[src/rtl/paddle_pkg.sv]
// Shared types and geometry helpers for the multi-player paddle controller.
package paddle_pkg;

  // Per-player auto-repeat state.
  typedef enum logic [1:0] {
    ST_IDLE   = 2'd0,
    ST_DELAY  = 2'd1,
    ST_REPEAT = 2'd2
  } state_t;

  // Decoded key request / latched movement direction.
  typedef enum logic [1:0] {
    DIR_NONE  = 2'd0,
    DIR_LEFT  = 2'd1,
    DIR_RIGHT = 2'd2
  } dir_t;

  // Leftmost legal paddle position.
  function automatic int calc_min_x(input int side);
    return side;
  endfunction

  // Rightmost legal paddle position (left edge of the paddle).
  function automatic int calc_max_x(input int screen_w, input int side, input int paddle_w);
    return screen_w - side - paddle_w;
  endfunction

  // Tick counter width; never narrower than one bit.
  function automatic int calc_cnt_w(input int repeat_delay, input int repeat_rate);
    int m;
    m = (repeat_delay > repeat_rate) ? repeat_delay : repeat_rate;
    return (m > 1) ? $clog2(m) : 1;
  endfunction

endpackage

[src/rtl/paddle_axis.sv]
// Single-player paddle: key decode, press/auto-repeat FSM and edge-aware step unit.
module paddle_axis
  import paddle_pkg::*;
#(
  parameter int X_W          = 10,
  parameter int SCREEN_W     = 800,
  parameter int SIDE         = 40,
  parameter int PADDLE_W     = 75,
  parameter int STEP         = 20,
  parameter int RESET_X      = 349,
  parameter int WRAP_MODE    = 1,
  parameter int REPEAT_DELAY = 25,
  parameter int REPEAT_RATE  = 5
) (
  input  logic           clk,
  input  logic           rst_n,
  input  logic           tick,
  input  logic           en,
  input  logic           key_r,
  input  logic           key_l,
  output logic [X_W-1:0] x,
  output logic           moved
);

  localparam int MIN_X = calc_min_x(SIDE);
  localparam int MAX_X = calc_max_x(SCREEN_W, SIDE, PADDLE_W);
  localparam int CNT_W = calc_cnt_w(REPEAT_DELAY, REPEAT_RATE);

  // Geometry in X_W+1 bits so the step arithmetic cannot wrap.
  localparam logic [X_W:0]     MIN_XE     = (X_W+1)'(MIN_X);
  localparam logic [X_W:0]     MAX_XE     = (X_W+1)'(MAX_X);
  localparam logic [X_W:0]     STEP_E     = (X_W+1)'(STEP);
  localparam logic [X_W-1:0]   RESET_XV   = X_W'(RESET_X);
  localparam logic [CNT_W-1:0] DELAY_LAST = CNT_W'(REPEAT_DELAY - 1);
  localparam logic [CNT_W-1:0] RATE_LAST  = CNT_W'(REPEAT_RATE - 1);

  // One step in direction d from cur, honouring wrap or clamp at the borders.
  function automatic logic [X_W-1:0] step_x(input logic [X_W-1:0] cur, input dir_t d);
    logic [X_W:0] cur_e;
    logic [X_W:0] nxt_e;
    logic [X_W:0] diff_e;
    cur_e  = {1'b0, cur};
    nxt_e  = cur_e;
    diff_e = cur_e - STEP_E;
    case (d)
      DIR_RIGHT: begin
        if (cur_e == MAX_XE) begin
          nxt_e = (WRAP_MODE != 0) ? MIN_XE : cur_e;
        end else begin
          nxt_e = cur_e + STEP_E;
          if (nxt_e > MAX_XE) nxt_e = MAX_XE;
        end
      end
      DIR_LEFT: begin
        if (cur_e == MIN_XE) begin
          nxt_e = (WRAP_MODE != 0) ? MAX_XE : cur_e;
        end else if ((cur_e < STEP_E) || (diff_e < MIN_XE)) begin
          nxt_e = MIN_XE;
        end else begin
          nxt_e = diff_e;
        end
      end
      default: nxt_e = cur_e;
    endcase
    return X_W'(nxt_e);
  endfunction

  dir_t             req;
  dir_t             dir_reg;
  state_t           state_reg;
  logic [CNT_W-1:0] cnt_reg;
  logic [CNT_W-1:0] cnt_last;
  logic [X_W-1:0]   x_reg;
  logic             moved_reg;
  logic [X_W-1:0]   press_x;
  logic [X_W-1:0]   repeat_x;

  // Decode the key pair; both or neither pressed means no request.
  always_comb begin
    req = DIR_NONE;
    if (key_r && !key_l) begin
      req = DIR_RIGHT;
    end else if (key_l && !key_r) begin
      req = DIR_LEFT;
    end
  end

  assign press_x  = step_x(x_reg, req);
  assign repeat_x = step_x(x_reg, dir_reg);
  assign cnt_last = (state_reg == ST_DELAY) ? DELAY_LAST : RATE_LAST;

  // Press/auto-repeat FSM with registered position and move pulse.
  always_ff @(posedge clk or negedge rst_n) begin
    if (!rst_n) begin
      x_reg     <= RESET_XV;
      moved_reg <= 1'b0;
      state_reg <= ST_IDLE;
      cnt_reg   <= '0;
      dir_reg   <= DIR_NONE;
    end else begin
      moved_reg <= 1'b0;
      if (!en) begin
        state_reg <= ST_IDLE;
        cnt_reg   <= '0;
        dir_reg   <= DIR_NONE;
      end else begin
        case (state_reg)
          ST_IDLE: begin
            if (req != DIR_NONE) begin
              x_reg     <= press_x;
              moved_reg <= (press_x != x_reg);
              dir_reg   <= req;
              cnt_reg   <= '0;
              state_reg <= ST_DELAY;
            end
          end
          ST_DELAY, ST_REPEAT: begin
            if (req == DIR_NONE) begin
              state_reg <= ST_IDLE;
              cnt_reg   <= '0;
              dir_reg   <= DIR_NONE;
            end else if (req != dir_reg) begin
              // Reversal behaves like a fresh press in the new direction.
              x_reg     <= press_x;
              moved_reg <= (press_x != x_reg);
              dir_reg   <= req;
              cnt_reg   <= '0;
              state_reg <= ST_DELAY;
            end else if (tick) begin
              if (cnt_reg == cnt_last) begin
                x_reg     <= repeat_x;
                moved_reg <= (repeat_x != x_reg);
                cnt_reg   <= '0;
                state_reg <= ST_REPEAT;
              end else begin
                cnt_reg <= cnt_reg + CNT_W'(1);
              end
            end
          end
          default: begin
            state_reg <= ST_IDLE;
            cnt_reg   <= '0;
            dir_reg   <= DIR_NONE;
          end
        endcase
      end
    end
  end

  assign x     = x_reg;
  assign moved = moved_reg;

endmodule

[src/rtl/paddle_ctrl_multi.sv]
// N-player horizontal paddle controller: one paddle_axis per player on packed buses.
module paddle_ctrl_multi
  import paddle_pkg::*;
#(
  parameter int NUM_PLAYERS  = 2,
  parameter int X_W          = 10,
  parameter int SCREEN_W     = 800,
  parameter int SIDE         = 40,
  parameter int PADDLE_W     = 75,
  parameter int STEP         = 20,
  parameter int RESET_X      = 349,
  parameter int WRAP_MODE    = 1,
  parameter int REPEAT_DELAY = 25,
  parameter int REPEAT_RATE  = 5
) (
  input  logic                       clk,
  input  logic                       rst_n,
  input  logic                       tick,
  input  logic                       en,
  input  logic [NUM_PLAYERS-1:0]     key_r,
  input  logic [NUM_PLAYERS-1:0]     key_l,
  output logic [NUM_PLAYERS*X_W-1:0] x,
  output logic [NUM_PLAYERS-1:0]     moved
);

  localparam int MIN_X = calc_min_x(SIDE);
  localparam int MAX_X = calc_max_x(SCREEN_W, SIDE, PADDLE_W);

  // Reject geometry that would let a paddle leave the legal range.
  generate
    if (!((MIN_X < RESET_X) && (RESET_X <= MAX_X) && (MAX_X < (1 << X_W)) && (STEP > 0) &&
          (NUM_PLAYERS >= 1) && (NUM_PLAYERS <= 8) &&
          (REPEAT_DELAY >= 1) && (REPEAT_RATE >= 1))) begin : g_param_check
      $fatal(1, "paddle_ctrl_multi: invalid parameter set");
    end
  endgenerate

  // One independent paddle per player.
  genvar gi;
  generate
    for (gi = 0; gi < NUM_PLAYERS; gi++) begin : g_player
      paddle_axis #(
        .X_W          (X_W),
        .SCREEN_W     (SCREEN_W),
        .SIDE         (SIDE),
        .PADDLE_W     (PADDLE_W),
        .STEP         (STEP),
        .RESET_X      (RESET_X),
        .WRAP_MODE    (WRAP_MODE),
        .REPEAT_DELAY (REPEAT_DELAY),
        .REPEAT_RATE  (REPEAT_RATE)
      ) u_axis (
        .clk   (clk),
        .rst_n (rst_n),
        .tick  (tick),
        .en    (en),
        .key_r (key_r[gi]),
        .key_l (key_l[gi]),
        .x     (x[gi*X_W +: X_W]),
        .moved (moved[gi])
      );
    end
  endgenerate

endmodule

[config.mk]
export PLATFORM = asap7
export DESIGN_NAME = paddle_ctrl_multi
export DESIGN_NICKNAME = d
export VERILOG_FILES = /design/src/rtl/paddle_pkg.sv /design/src/rtl/paddle_axis.sv /design/src/rtl/paddle_ctrl_multi.sv
export SDC_FILE = /design/constraint.sdc
export NUM_CORES = 1
export LEC_CHECK = 0
export ABC_AREA = 1
export ABC_CLOCK_PERIOD_IN_PS = 380
export BUFFER_PORTS_ARGS = -buffer_cell BUFx2_ASAP7_75t_R
export CORE_MARGIN = 2
export CORE_UTILIZATION = 55
export CORNER = BC
export CTS_CLUSTER_DIAMETER = 5
export DETAILED_ROUTE_END_ITERATION = 6
export GPL_TIMING_DRIVEN = 0
export PLACE_DENSITY = 0.72
export SLEW_MARGIN = 20
export SYNTH_ARGS = -nofsm -noshare
export SYNTH_HDL_FRONTEND = slang
export SYNTH_SLANG_ARGS = --single-unit
[constraint.sdc]
# times in ps, capacitances in fF
create_clock -name clk -period 380 [get_ports clk]
set_input_delay 76 -clock clk [delete_from_list [all_inputs] [get_ports clk]]
set_output_delay 76 -clock clk [all_outputs]
set_load 3 [all_outputs]
==> key figures, run 1 <==
STA
  – Final worst path period need: between 200 and 250 ps
  – Setup violators final: 0
  – Maximum clock frequency: between 4000 and 5000 MHz
  – Final Max Slew Viols: 0
  – Worst-Margin Slew: ~150 ps
  – Setup Skew: 5.15 ps
  – Hold Violations, Final: 0
  – Period utilization: 0.617
  – Worst slew margin: 0.533
  – RSZ-0062 raised after global routing: false
  – Setup TNS: 0 ps

Synth
  – Main combinational cell family by area after synthesis: simple AND/OR/NAND/NOR gates
  – Post-synthesis compound-gate area fraction: 0.209
  – Sequential share of the synthesized area: 0.259
  – Seq cells post-synth: 40
  – Adder-cell area share of the yosys netlist: 0
  – Number of synthesis warnings: 1
  – Post-Syn Area: 58.5 sq um
  – Mapped Cells: around 470
  – Simple-gate share of the synthesized area: 0.381
  – Post-synthesis xor/xnor area fraction: 0.0549
  – Syn Area/Cell: 0.124 sq um
  – Distinct cells, synth: 33

Critical path
  – CP Capture Type: output pin
  – Worst setup path startpoint: g_player[0].u_axis.x[7]$_DFFE_PN0P_
  – Worst EP arrival: 159 ps
  – Crit Path Max Fanout: 6
  – R2R cell count: 8
  – R2R Setup Slk: 147 ps
  – Worst setup path class: reg -> out
  – Worst Path Required: 304 ps
  – Critical R2R Capture: g_player[1].u_axis.x[4]$_DFFE_PN1P_
  – Worst setup SP type: flop
  – Critical Path Sink: x[7]
  – Worst r2r src: g_player[1].u_axis.cnt_reg[2]$_DFFE_PN0P_

Clock network
  – Clock sink count: 40
  – Clock transition at the registers of the reported paths: 30 ps
  – Post-CTS setup repair buffer count: 0
  – Clk buf depth: 2
  – Clock root buffer: BUFx2
  – Post-CTS Hold Buffers: 0
  – Worst-skew pair later-pin latency: 43 ps
  – H-Tree Depth: 2
  – Post-CTS sizing: 0
  – CTS tree: done
  – CTS Buf Count: 5

Power and ir drop
  – Leak: 36.0 nW
  – VDD IR max: ~4.4 mV
  – Pwr Density: around 16000 mW/mm^2

Floorplanning
  – DIE WIDTH: approximately 14 microns
  – Die area: around 200 sq um
  – Rows: 37
  – CORE AREA: 102 sq um
  – Top Ports: 30
  – Die Y: 14.3 microns
  – Starting Density: 0.573

Detailed routing
  – Vias: 3935
  – Total iterations of the first detailed-routing run: 2
  – Routed vias/inst: 6.32
  – Routed WL per cell: 1.65 microns
  – Iter 0 DRT Violations: 85
  – ANT nets after route: 0
  – DR DRC count: 0
  – Total wire length: 1030 microns

GRT
  – First-pass GRT wire length: 1780 microns
  – Vias in the first global route: between 3000 and 4000
  – Overflow left after global routing: 0
  – Largest net degree at the start of global routing: 41
  – GRT Total Usage: 0.0632

Placed design
  – Final GP Congestion: 0.533
  – Dpl hpwl: 817 microns
  – IO Port Bufs: 29
  – Placed Area: roughly 64 sq um

Finish
  – FF/Latch Area: 15.2 sq um
  – Final Net Count: between 500 and 600
  – Filler cell count: 582
  – Commonest non-fill, non-tap cells in the layout: 63 x NOR2x1, 50 x INVx1, 50 x NAND2x1, 43 x AOI21x1
  – Most common cell after layout, fill and taps aside: NOR2x1
  – Share of cells above drive strength 1: 0.275
  – Final instance area: approximately 65 sq um
  – Multi-input logic area: 37.7 sq um
  – Antenna Cells: 0
  – Max FFs per register: 20
  – Area Overhead vs Synth: 11.5%

Worst hold path
  – Hold Path Class: reg -> reg

Outcome
  – Status: finished, final reports clean

Run
  – Max-cap viol count: 0
## worst min-delay path by stage
stage                                                    from                                  end  depth (start not counted)
after floorplan           g_player[0].u_axis.x[1]$_DFFE_PN0P_  g_player[0].u_axis.x[1]$_DFFE_PN0P_                          1
after global placement    g_player[0].u_axis.x[1]$_DFFE_PN0P_  g_player[0].u_axis.x[1]$_DFFE_PN0P_                          1
after detailed placement  g_player[0].u_axis.x[1]$_DFFE_PN0P_  g_player[0].u_axis.x[1]$_DFFE_PN0P_                          1
after CTS                 g_player[0].u_axis.x[1]$_DFFE_PN0P_  g_player[0].u_axis.x[1]$_DFFE_PN0P_                          1
after global routing      g_player[0].u_axis.x[1]$_DFFE_PN0P_  g_player[0].u_axis.x[1]$_DFFE_PN0P_                          1
final                     g_player[0].u_axis.x[1]$_DFFE_PN0P_  g_player[0].u_axis.x[1]$_DFFE_PN0P_                          1
## kinds of logic after synthesis
| family | Yosys count |
|---|---|
| AND/OR/NAND/NOR | 212 |
| other | 1 |
| AO/OA/AOI/OAI | 110 |
| buffers and inverters | 90 |
| flip-flops | 40 |
| XOR/XNOR | 20 |
## stage by stage
step | worst slack, ps | power [mW] | instances | util | hold slack [ps]
floorplan | 152 | 0.847 | 512 | - | 38.2
CTS | 142 | 1.04 | 623 | 0.639 | 41.0
global route | 137 | 1.07 | 623 | 0.639 | 41.9
detailed placement | 118 | 0.938 | 615 | 0.632 | 41.0
global placement | 119 | 0.932 | 615 | 0.632 | 40.2
finish | 145 | 1.03 | 623 | 0.639 | 41.0
## synthesized netlist by cell type
cell type	instances	share of area
AND2x2	17	0.025
AND2x4	1	0.0025
AND3x1	13	0.019
AND4x1	4	0.0070
AO21x1	18	0.027
AOI21x1	43	0.086
AOI22x1	1	0.0025
BUFx12f	1	0.0045
BUFx2	4	0.0050
BUFx3	7	0.010
BUFx4f	3	0.0060
BUFx6f	3	0.0075
DFFASRHQNx1	40	0.26
INVx1	50	0.037
INVx2	15	0.015
INVx3	5	0.0062
INVx4	2	0.0030
NAND2x1	50	0.075
NAND2x2	14	0.035
NAND3x1	15	0.041
NOR2x1	63	0.094
NOR2x2	11	0.027
NOR3x1	10	0.027
NOR3x2	1	0.0050
OA21x2	9	0.016
OAI21x1	39	0.078
OR2x2	1	0.0015
OR3x1	4	0.0060
OR4x1	7	0.012
OR5x1	1	0.0020
TIEHIx1	1	0.00075
XNOR2x2	2	0.0055
XOR2x2	18	0.049
## layout make-up
| class | count | area share |
|---|---|---|
| buffer | 18 | 0.0300 |
| clock buffer | 6 | 0.00917 |
| clock inverter | 2 | 0.00246 |
| inverter | 72 | 0.0552 |
| multi-input combinational | 342 | 0.578 |
| sequential | 40 | 0.233 |
| tap | 74 | 0.0331 |
| tie | 40 | 0.0268 |
| timing repair buffer | 29 | 0.0324 |
## worst max-delay path, stage by stage (launching register included)
cell and delay [ps]:
DFFASRHQNx1 59, INVx1 33, BUFx2 25
## per-layer routing
layer	track usage	wire length, microns	vias up	share of wire
M5	0.0139	19	0	0.019
M1	-	-	1615	-
M6	0	0	0	0
M3	0.132	532	124	0.52
M2	0.144	411	2174	0.40
M4	0.0146	64	22	0.062
M7	0	0	-	0
## report_power, final
part,total [mW],leakage [nW],switching (mW),internal (mW)
Combinational,0.712,31.0,0.432,0.280
Clock,0.0998,0.560,0.0606,0.0392
Sequential,0.218,4.36,0.0375,0.181
(Power assumes the default switching activity.)
==> inputs of run 2 (changes only) <==
--- a/config.mk
+++ b/config.mk
@@ -6,7 +6,7 @@
 export NUM_CORES = 1
 export LEC_CHECK = 0
 export ABC_AREA = 1
-export ABC_CLOCK_PERIOD_IN_PS = 380
+export ABC_CLOCK_PERIOD_IN_PS = 190
 export BUFFER_PORTS_ARGS = -buffer_cell BUFx2_ASAP7_75t_R
 export CORE_MARGIN = 2
 export CORE_UTILIZATION = 55
@@ -14,7 +14,7 @@
 export CTS_CLUSTER_DIAMETER = 5
 export DETAILED_ROUTE_END_ITERATION = 6
 export GPL_TIMING_DRIVEN = 0
-export PLACE_DENSITY = 0.72
+export PLACE_DENSITY = 0.75
 export SLEW_MARGIN = 20
 export SYNTH_ARGS = -nofsm -noshare
 export SYNTH_HDL_FRONTEND = slang
==> constraint.sdc (replaced) <==
# times in ps, capacitances in fF
create_clock -name clk -period 190 [get_ports clk]
set_input_delay 38 -clock clk [delete_from_list [all_inputs] [get_ports clk]]
set_output_delay 38 -clock clk [all_outputs]
set_load 3 [all_outputs]
==> run 2 against run 1 <==
Compared with the run above:
- the run now ends with negative setup slack unresolved
- first-iteration DRC count down 61%
- count of clock-buffer cells in the layout is 1 higher
- flip-flop and latch count stayed put
- hold slack worse by 23 ps
- clock power rose by 95%
- critical path type is now reg -> reg
- critical endpoint is now g_player[0].u_axis.x[3]$_DFFE_PN1P_
==> key figures, run 2 (synthesis results as in run 1) <==
STA
  – Setup violators final: 30 (+30)
  – Worst slew margin: 0.519 (-0.0137)
  – Worst-Margin Slew: 154 ps (+4.37 ps)
  – Final Max Slew Viols: 0 (unchanged)
  – Final worst path period need: 205 ps
  – Period utilization: 1.08
  – RSZ-0062 raised after global routing: true
  – Hold Violations, Final: 0 (unchanged)
  – Setup ws final: -15.2 ps (-161 ps)
  – Setup Skew: 4.28 ps (-0.873 ps)
  – Maximum clock frequency: between 4000 and 5000 MHz

Placed design
  – Dpl hpwl: 845 microns (+3.4%)
  – Post-place setup slack: -33.6 ps (-151 ps)
  – Placed Area: 64.5 sq um (+0.18%)
  – IO Port Bufs: 29 (unchanged)
  – Post-Place Cells: 615 (unchanged)
  – Final GP Congestion: 0.551 (+3.4%)

Floorplanning
  – Rows: 37 (unchanged)
  – DIE WIDTH: 14.3 microns (unchanged)
  – Die Y: 14.3 microns (unchanged)
  – Starting Density: 0.573 (unchanged)
  – Top Ports: 30 (unchanged)
  – CORE AREA: 102 sq um (unchanged)
  – Die area: 205 sq um (unchanged)

Worst hold path
  – Hold Path Class: in -> reg
  – Hold Path Stages: 3 (+2)

GRT
  – First-pass GRT wire length: 2010 microns (+13%)
  – Vias in the first global route: 4259 (+13%)
  – Overflow left after global routing: 0 (unchanged)
  – GRT Total Usage: 0.0721 (+0.00884)
  – Largest net degree at the start of global routing: 41 (unchanged)

Finish
  – FF/Latch Area: 15.2 sq um (unchanged)
  – Final instance area: 75.1 sq um (+15%)
  – Area Overhead vs Synth: 28.5%
  – Most common cell after layout, fill and taps aside: BUFx3
  – Multi-input logic area: 39.5 sq um (+4.7%)
  – Filler cell count: 513 (-12%)
  – Share of cells above drive strength 1: 0.429 (+0.154)
  – Final core occ: 0.736 (+0.0971)
  – Antenna Cells: 0 (unchanged)
  – Max FFs per register: 20 (unchanged)
  – Commonest non-fill, non-tap cells in the layout: 78 x BUFx3, 55 x NOR2x1, 43 x AOI21x1
  – Final Net Count: 638 (+15%)
  – Final Instance Count excl. Fillers: 705 (+13%)

Critical path
  – Crit Path Max Fanout: 5 (-1)
  – Worst setup SP type: flop
  – Worst EP arrival: 236 ps (+77 ps)
  – Worst setup path class: reg -> reg
  – Worst Path Required: 220 ps (-84 ps)
  – CP Capture Type: flop
  – R2R cell count: 10 (+2)

Power and ir drop
  – Leak: 46.6 nW (+30%)
  – Pwr Density: 33500 mW/mm^2 (+110%)
  – Pwr Total: 2.52 mW (+140%)
  – VDD IR max: 10.2 mV (+130%)

Run
  – Max-cap viol count: 0 (unchanged)

Clock network
  – Clock sink count: 40 (unchanged)
  – Clk buf depth: 2 (unchanged)
  – H-Tree Depth: 2 (unchanged)
  – Clock transition at the registers of the reported paths: 30 ps (about the same)
  – CTS Buf Count: 5 (unchanged)
  – Clock root buffer: BUFx2
  – CTS tree: done
  – Worst-skew pair later-pin latency: 41 ps (-2 ps)

Detailed routing
  – Routed WL per cell: 1.73 microns (+5.1%)
  – ANT nets after route: 0 (unchanged)
  – DR DRC count: 0 (unchanged)
  – Total wire length: 1220 microns (+19%)
  – Vias: 4526 (+15%)
  – Total iterations of the first detailed-routing run: 2 (unchanged)
  – Iter 0 DRT Violations: 33 (-61%)
  – Routed vias/inst: 6.42 (+1.6%)

Outcome
  – Status: complete, but fails checks
  – Failing checks: negative setup slack
run 2: final timing paths:
path	from	end	slack, ps
max	g_player[0].u_axis.x[2]$_DFFE_PN1P_	g_player[0].u_axis.x[3]$_DFFE_PN1P_	-15
max in group asynchronous	rst_n	g_player[1].u_axis.x[6]$_DFFE_PN1P_	105
max reg2reg	g_player[0].u_axis.x[2]$_DFFE_PN1P_	g_player[0].u_axis.x[3]$_DFFE_PN1P_	-15
min reg2reg	g_player[0].u_axis.x[1]$_DFFE_PN0P_	g_player[0].u_axis.x[1]$_DFFE_PN0P_	41
min in group asynchronous	rst_n	g_player[0].u_axis.cnt_reg[3]$_DFFE_PN0P_	20
min	key_r[0]	g_player[0].u_axis.x[8]$_DFFE_PN1P_	18
run 2: area by class of cell:
class                   instances  area share
multi-input cells             343       0.525
well taps                      74      0.0287
clock inverters                 1    0.000971
inverters                      72      0.0515
clock buffers                   7     0.00893
flip-flops and latches         40       0.202
plain buffers                  18      0.0297
repair buffers                110       0.130
tie cells                      40      0.0233
run 2: where the power goes:
part / internal, mW / total [mW] / switching (mW)
Clock: 0.0811 / 0.195 / 0.114
Sequential: 0.362 / 0.433 / 0.0713
Combinational: 0.879 / 1.89 / 1.01
Total: 1.32 / 2.52 / 1.19
run 2: critical path, cell delays in order, from the launching register on:
cell and delay, ps:
DFFASRHQNx1 47, BUFx6f 17, AOI21x1 23, NOR2x2 19
INVx2 11, NAND2x2 7, NOR2x1 9, AOI21x1 10
BUFx6f 17, OR2x2 20, AOI21x1 10
run 2: per-layer routing:
layer  routed length [microns]  up-vias  global-route usage  share of wire
M7                           0        -                   0              0
M5                          17        0              0.0114          0.014
M4                          94       27              0.0148          0.077
M2                         450     2472               0.159           0.37
M3                         658      249               0.160           0.54
M1                           -     1778                   -              -
M6                           0        0                   0              0
run 2: timing repair:
item                                    CTS  global route
resized for setup                        29            30
setup buffers                            58            21
endpoints found under the setup margin   34            41
cloned                                    3             0
hold buffers                              0             0
pin swaps                                44            22
run 2: metrics by stage:
stage | hold WS [ps] | setup TNS (ps)
floorplan | 12.2 | -181
global placement | 39.8 | -757
detailed placement | 40.5 | -796
CTS | 16.1 | -93.6
global route | 15.4 | -392
finish | 17.6 | -201
==> inputs of run 3 (changes only) <==
==> constraint.sdc (replaced) <==
# times in ps, capacitances in fF
create_clock -name clk -period 190 [get_ports clk]
set_input_delay 38 -clock clk [delete_from_list [all_inputs] [get_ports clk]]
set_output_delay 38 -clock clk [all_outputs]
set_load 2 [all_outputs]
==> run 3 against run 2 <==
Compared with the run above:
- the flow still finishes with violations (negative setup slack)
- flip-flop and latch count did not move
- critical path depth stayed put
- global-route usage rose by 0.095 points
- routed wire length up 2.1%
- worst setup slack got worse by 1.9 ps
- maximum frequency down 0.92%
- clock power is 5% lower
- first-iteration DRC count rose to 2.5 times the previous value
- via count grew 0.91%
- sequential power fell by 0.9%
- register-to-register slack got worse by 2 ps
==> key figures, run 3 (synthesis results as in run 1) <==
GRT
  – First-pass GRT wire length: 2030 microns (+1.1%)
  – Overflow left after global routing: 0 (unchanged)
  – Largest net degree at the start of global routing: 41 (unchanged)
  – Vias in the first global route: 4273 (+0.33%)
  – GRT Total Usage: 0.0730 (+0.000946)

Detailed routing
  – Routed WL per cell: 1.76 microns (+1.6%)
  – Vias: 4567 (+0.91%)
  – DR DRC count: 0 (unchanged)
  – Total wire length: 1250 microns (+2.1%)
  – Routed vias/inst: 6.44 (+0.34%)
  – Total iterations of the first detailed-routing run: 3 (+1)
  – Iter 0 DRT Violations: 83 (+150%)
  – ANT nets after route: 0 (unchanged)

Critical path
  – Worst setup SP type: flop
  – R2R Setup Slk: -17 ps (-2 ps)
  – Crit path largest cell delay: 43 ps (-4 ps)
  – R2R cell count: 10 (unchanged)
  – Worst r2r src: g_player[0].u_axis.x[3]$_DFFE_PN1P_
  – Critical path's slowest cell: DFFASRHQNx1
  – CP delay by family, top: compound AO/OA/AOI/OAI gates
  – Cells along the critical path: BUFx3 > AOI21x1 > BUFx3 > OAI21x1 > NAND2x2 > NOR2x1 > AOI21x1 > BUFx3 > NAND3x1 > AOI21x1
  – Bufs and invs on worst path: 3 (unchanged)
  – Worst EP arrival: 234 ps (about the same)
  – Critical R2R Capture: g_player[0].u_axis.x[2]$_DFFE_PN1P_
  – CP Capture Type: flop
  – Crit Path Max Fanout: 5 (unchanged)
  – Worst setup path class: reg -> reg
  – Worst Path Required: 217 ps (-3 ps)

STA
  – Setup violators final: 29 (-3.3%)
  – Setup Skew: 4.42 ps (+0.142 ps)
  – Worst-Margin Slew: 167 ps (+12.7 ps)
  – Period utilization: 1.09 (+0.0101)
  – Worst slew margin: 0.479 (-0.0396)
  – Final Max Slew Viols: 0 (unchanged)
  – Setup ws final: -17.1 ps (-1.91 ps)
  – RSZ-0062 raised after global routing: true
  – Maximum clock frequency: 4830 MHz (-0.92%)
  – Hold Violations, Final: 0 (unchanged)
  – Setup TNS: -259 ps (-58.7 ps)
  – Final worst path period need: 207 ps (+1.91 ps)
  – Worst hold slack: 14.0 ps (-3.61 ps)

Floorplanning
  – Die Y: 14.3 microns (unchanged)
  – Starting Density: 0.573 (unchanged)
  – Rows: 37 (unchanged)
  – Die area: 205 sq um (unchanged)
  – CORE AREA: 102 sq um (unchanged)
  – DIE WIDTH: 14.3 microns (unchanged)
  – Top Ports: 30 (unchanged)

Clock network
  – H-Tree Depth: 2 (unchanged)
  – Worst-skew pair later-pin latency: 41 ps (about the same)
  – Clock root buffer: BUFx2
  – Clk buf depth: 2 (unchanged)
  – CTS tree: done
  – CTS Buf Count: 5 (unchanged)
  – Clock sink count: 40 (unchanged)
  – Clock transition at the registers of the reported paths: 29 ps (about the same)

Worst hold path
  – Hold Path Class: in -> async

Finish
  – Final Instance Count excl. Fillers: 709 (+0.57%)
  – Final Net Count: 643 (+0.78%)
  – Final instance area: 75.4 sq um (+0.43%)
  – Area Overhead vs Synth: 29.0%
  – Filler cell count: 519 (+1.2%)
  – Antenna Cells: 0 (unchanged)
  – Max FFs per register: 20 (unchanged)
  – FF/Latch Area: 15.2 sq um (unchanged)
  – Share of cells above drive strength 1: 0.431 (+0.00202)
  – Multi-input logic area: 39.2 sq um (-0.70%)
  – Commonest non-fill, non-tap cells in the layout: 77 x BUFx3, 54 x NOR2x1, 43 x AOI21x1, 40 x DFFASRHQNx1, 40 x TIEHIx1
  – Most common cell after layout, fill and taps aside: BUFx3

Outcome
  – Status: complete, but fails checks
  – Failing checks: negative setup slack

Placed design
  – Dpl hpwl: 839 microns (-0.70%)
  – IO Port Bufs: 29 (unchanged)
  – Placed Area: 64.5 sq um (unchanged)
  – Post-Place Cells: 615 (unchanged)
  – Final GP Congestion: 0.548 (-0.62%)

Power and ir drop
  – Pwr Density: 33100 mW/mm^2 (-1.3%)
  – Leak: 47.2 nW (+1.3%)
  – Pwr Total: 2.49 mW (-0.86%)
  – VDD IR max: 9.02 mV (-12%)

Run
  – Max-cap viol count: 0 (unchanged)
## run 3: cell count changes in the layout (fill, tap and decap cells not counted), moves of 2 or more
cell     before  now
BUFx6f       17   21
NAND3x1      13   15
AND3x1       10   12
NAND3x2       2    0
INVx3        10    8
BUFx2        36   38
## run 3: layout make-up
class / count / share of cell area
Buffer: 18 / 0.0296
Multi-Input combinational cell: 343 / 0.520
Tap cell: 74 / 0.0286
Inverter: 72 / 0.0516
Sequential cell: 40 / 0.201
Tie cell: 40 / 0.0232
Clock buffer: 7 / 0.00889
Timing Repair Buffer: 115 / 0.137
## run 3: timing repair
| item | in CTS | in global routing |
|---|---|---|
| resized for setup | 25 | 34 |
| setup buffers | 69 | 16 |
| hold buffers | 0 | 0 |
| cloned | 3 | 0 |
| endpoints found under the setup margin | 34 | 39 |
| pin swaps | 34 | 27 |
## run 3: stage by stage
| stage | setup slack [ps] | utilization |
|---|---|---|
| after floorplan | -13.2 | - |
| after global placement | -32.7 | 0.633 |
| after detailed placement | -34.6 | 0.633 |
| after CTS | -12.7 | 0.713 |
| after global routing | -20.7 | 0.740 |
| final | -17.1 | 0.740 |
## run 3: power breakdown
part | switching [mW] | internal [mW]
Sequential | 0.0676 | 0.362
Clock | 0.107 | 0.0779
Combinational | 0.996 | 0.884
Total | 1.17 | 1.32
## run 3: metal layers
layer  wire length, microns  vias to the layer above  part of all wire  track usage
M4                       89                       22             0.071       0.0150
M1                        -                     1789                 -            -
M5                       14                        0             0.011       0.0126
M2                      468                     2543              0.38        0.162
M3                      674                      213              0.54        0.161
M7                        0                        -                 0            0
M6                        0                        0                 0            0
## run 3: worst max path at each step
stage / from / slack (ps) / to / cells after the start
2_1_floorplan: g_player[1].u_axis.state_reg[0]$_DFFE_PN0P_ / -13 / g_player[1].u_axis.x[6]$_DFFE_PN1P_ / 8
3_3_place_gp: key_l[1] / -33 / g_player[1].u_axis.x[6]$_DFFE_PN1P_ / 9
3_5_place_dp: key_r[1] / -35 / g_player[1].u_axis.x[6]$_DFFE_PN1P_ / 9
4_1_cts: g_player[0].u_axis.x[3]$_DFFE_PN1P_ / -13 / g_player[0].u_axis.x[4]$_DFFE_PN1P_ / 10
5_1_grt: g_player[0].u_axis.x[3]$_DFFE_PN1P_ / -21 / g_player[0].u_axis.x[2]$_DFFE_PN1P_ / 10
6_report: g_player[0].u_axis.x[3]$_DFFE_PN1P_ / -17 / g_player[0].u_axis.x[2]$_DFFE_PN1P_ / 10
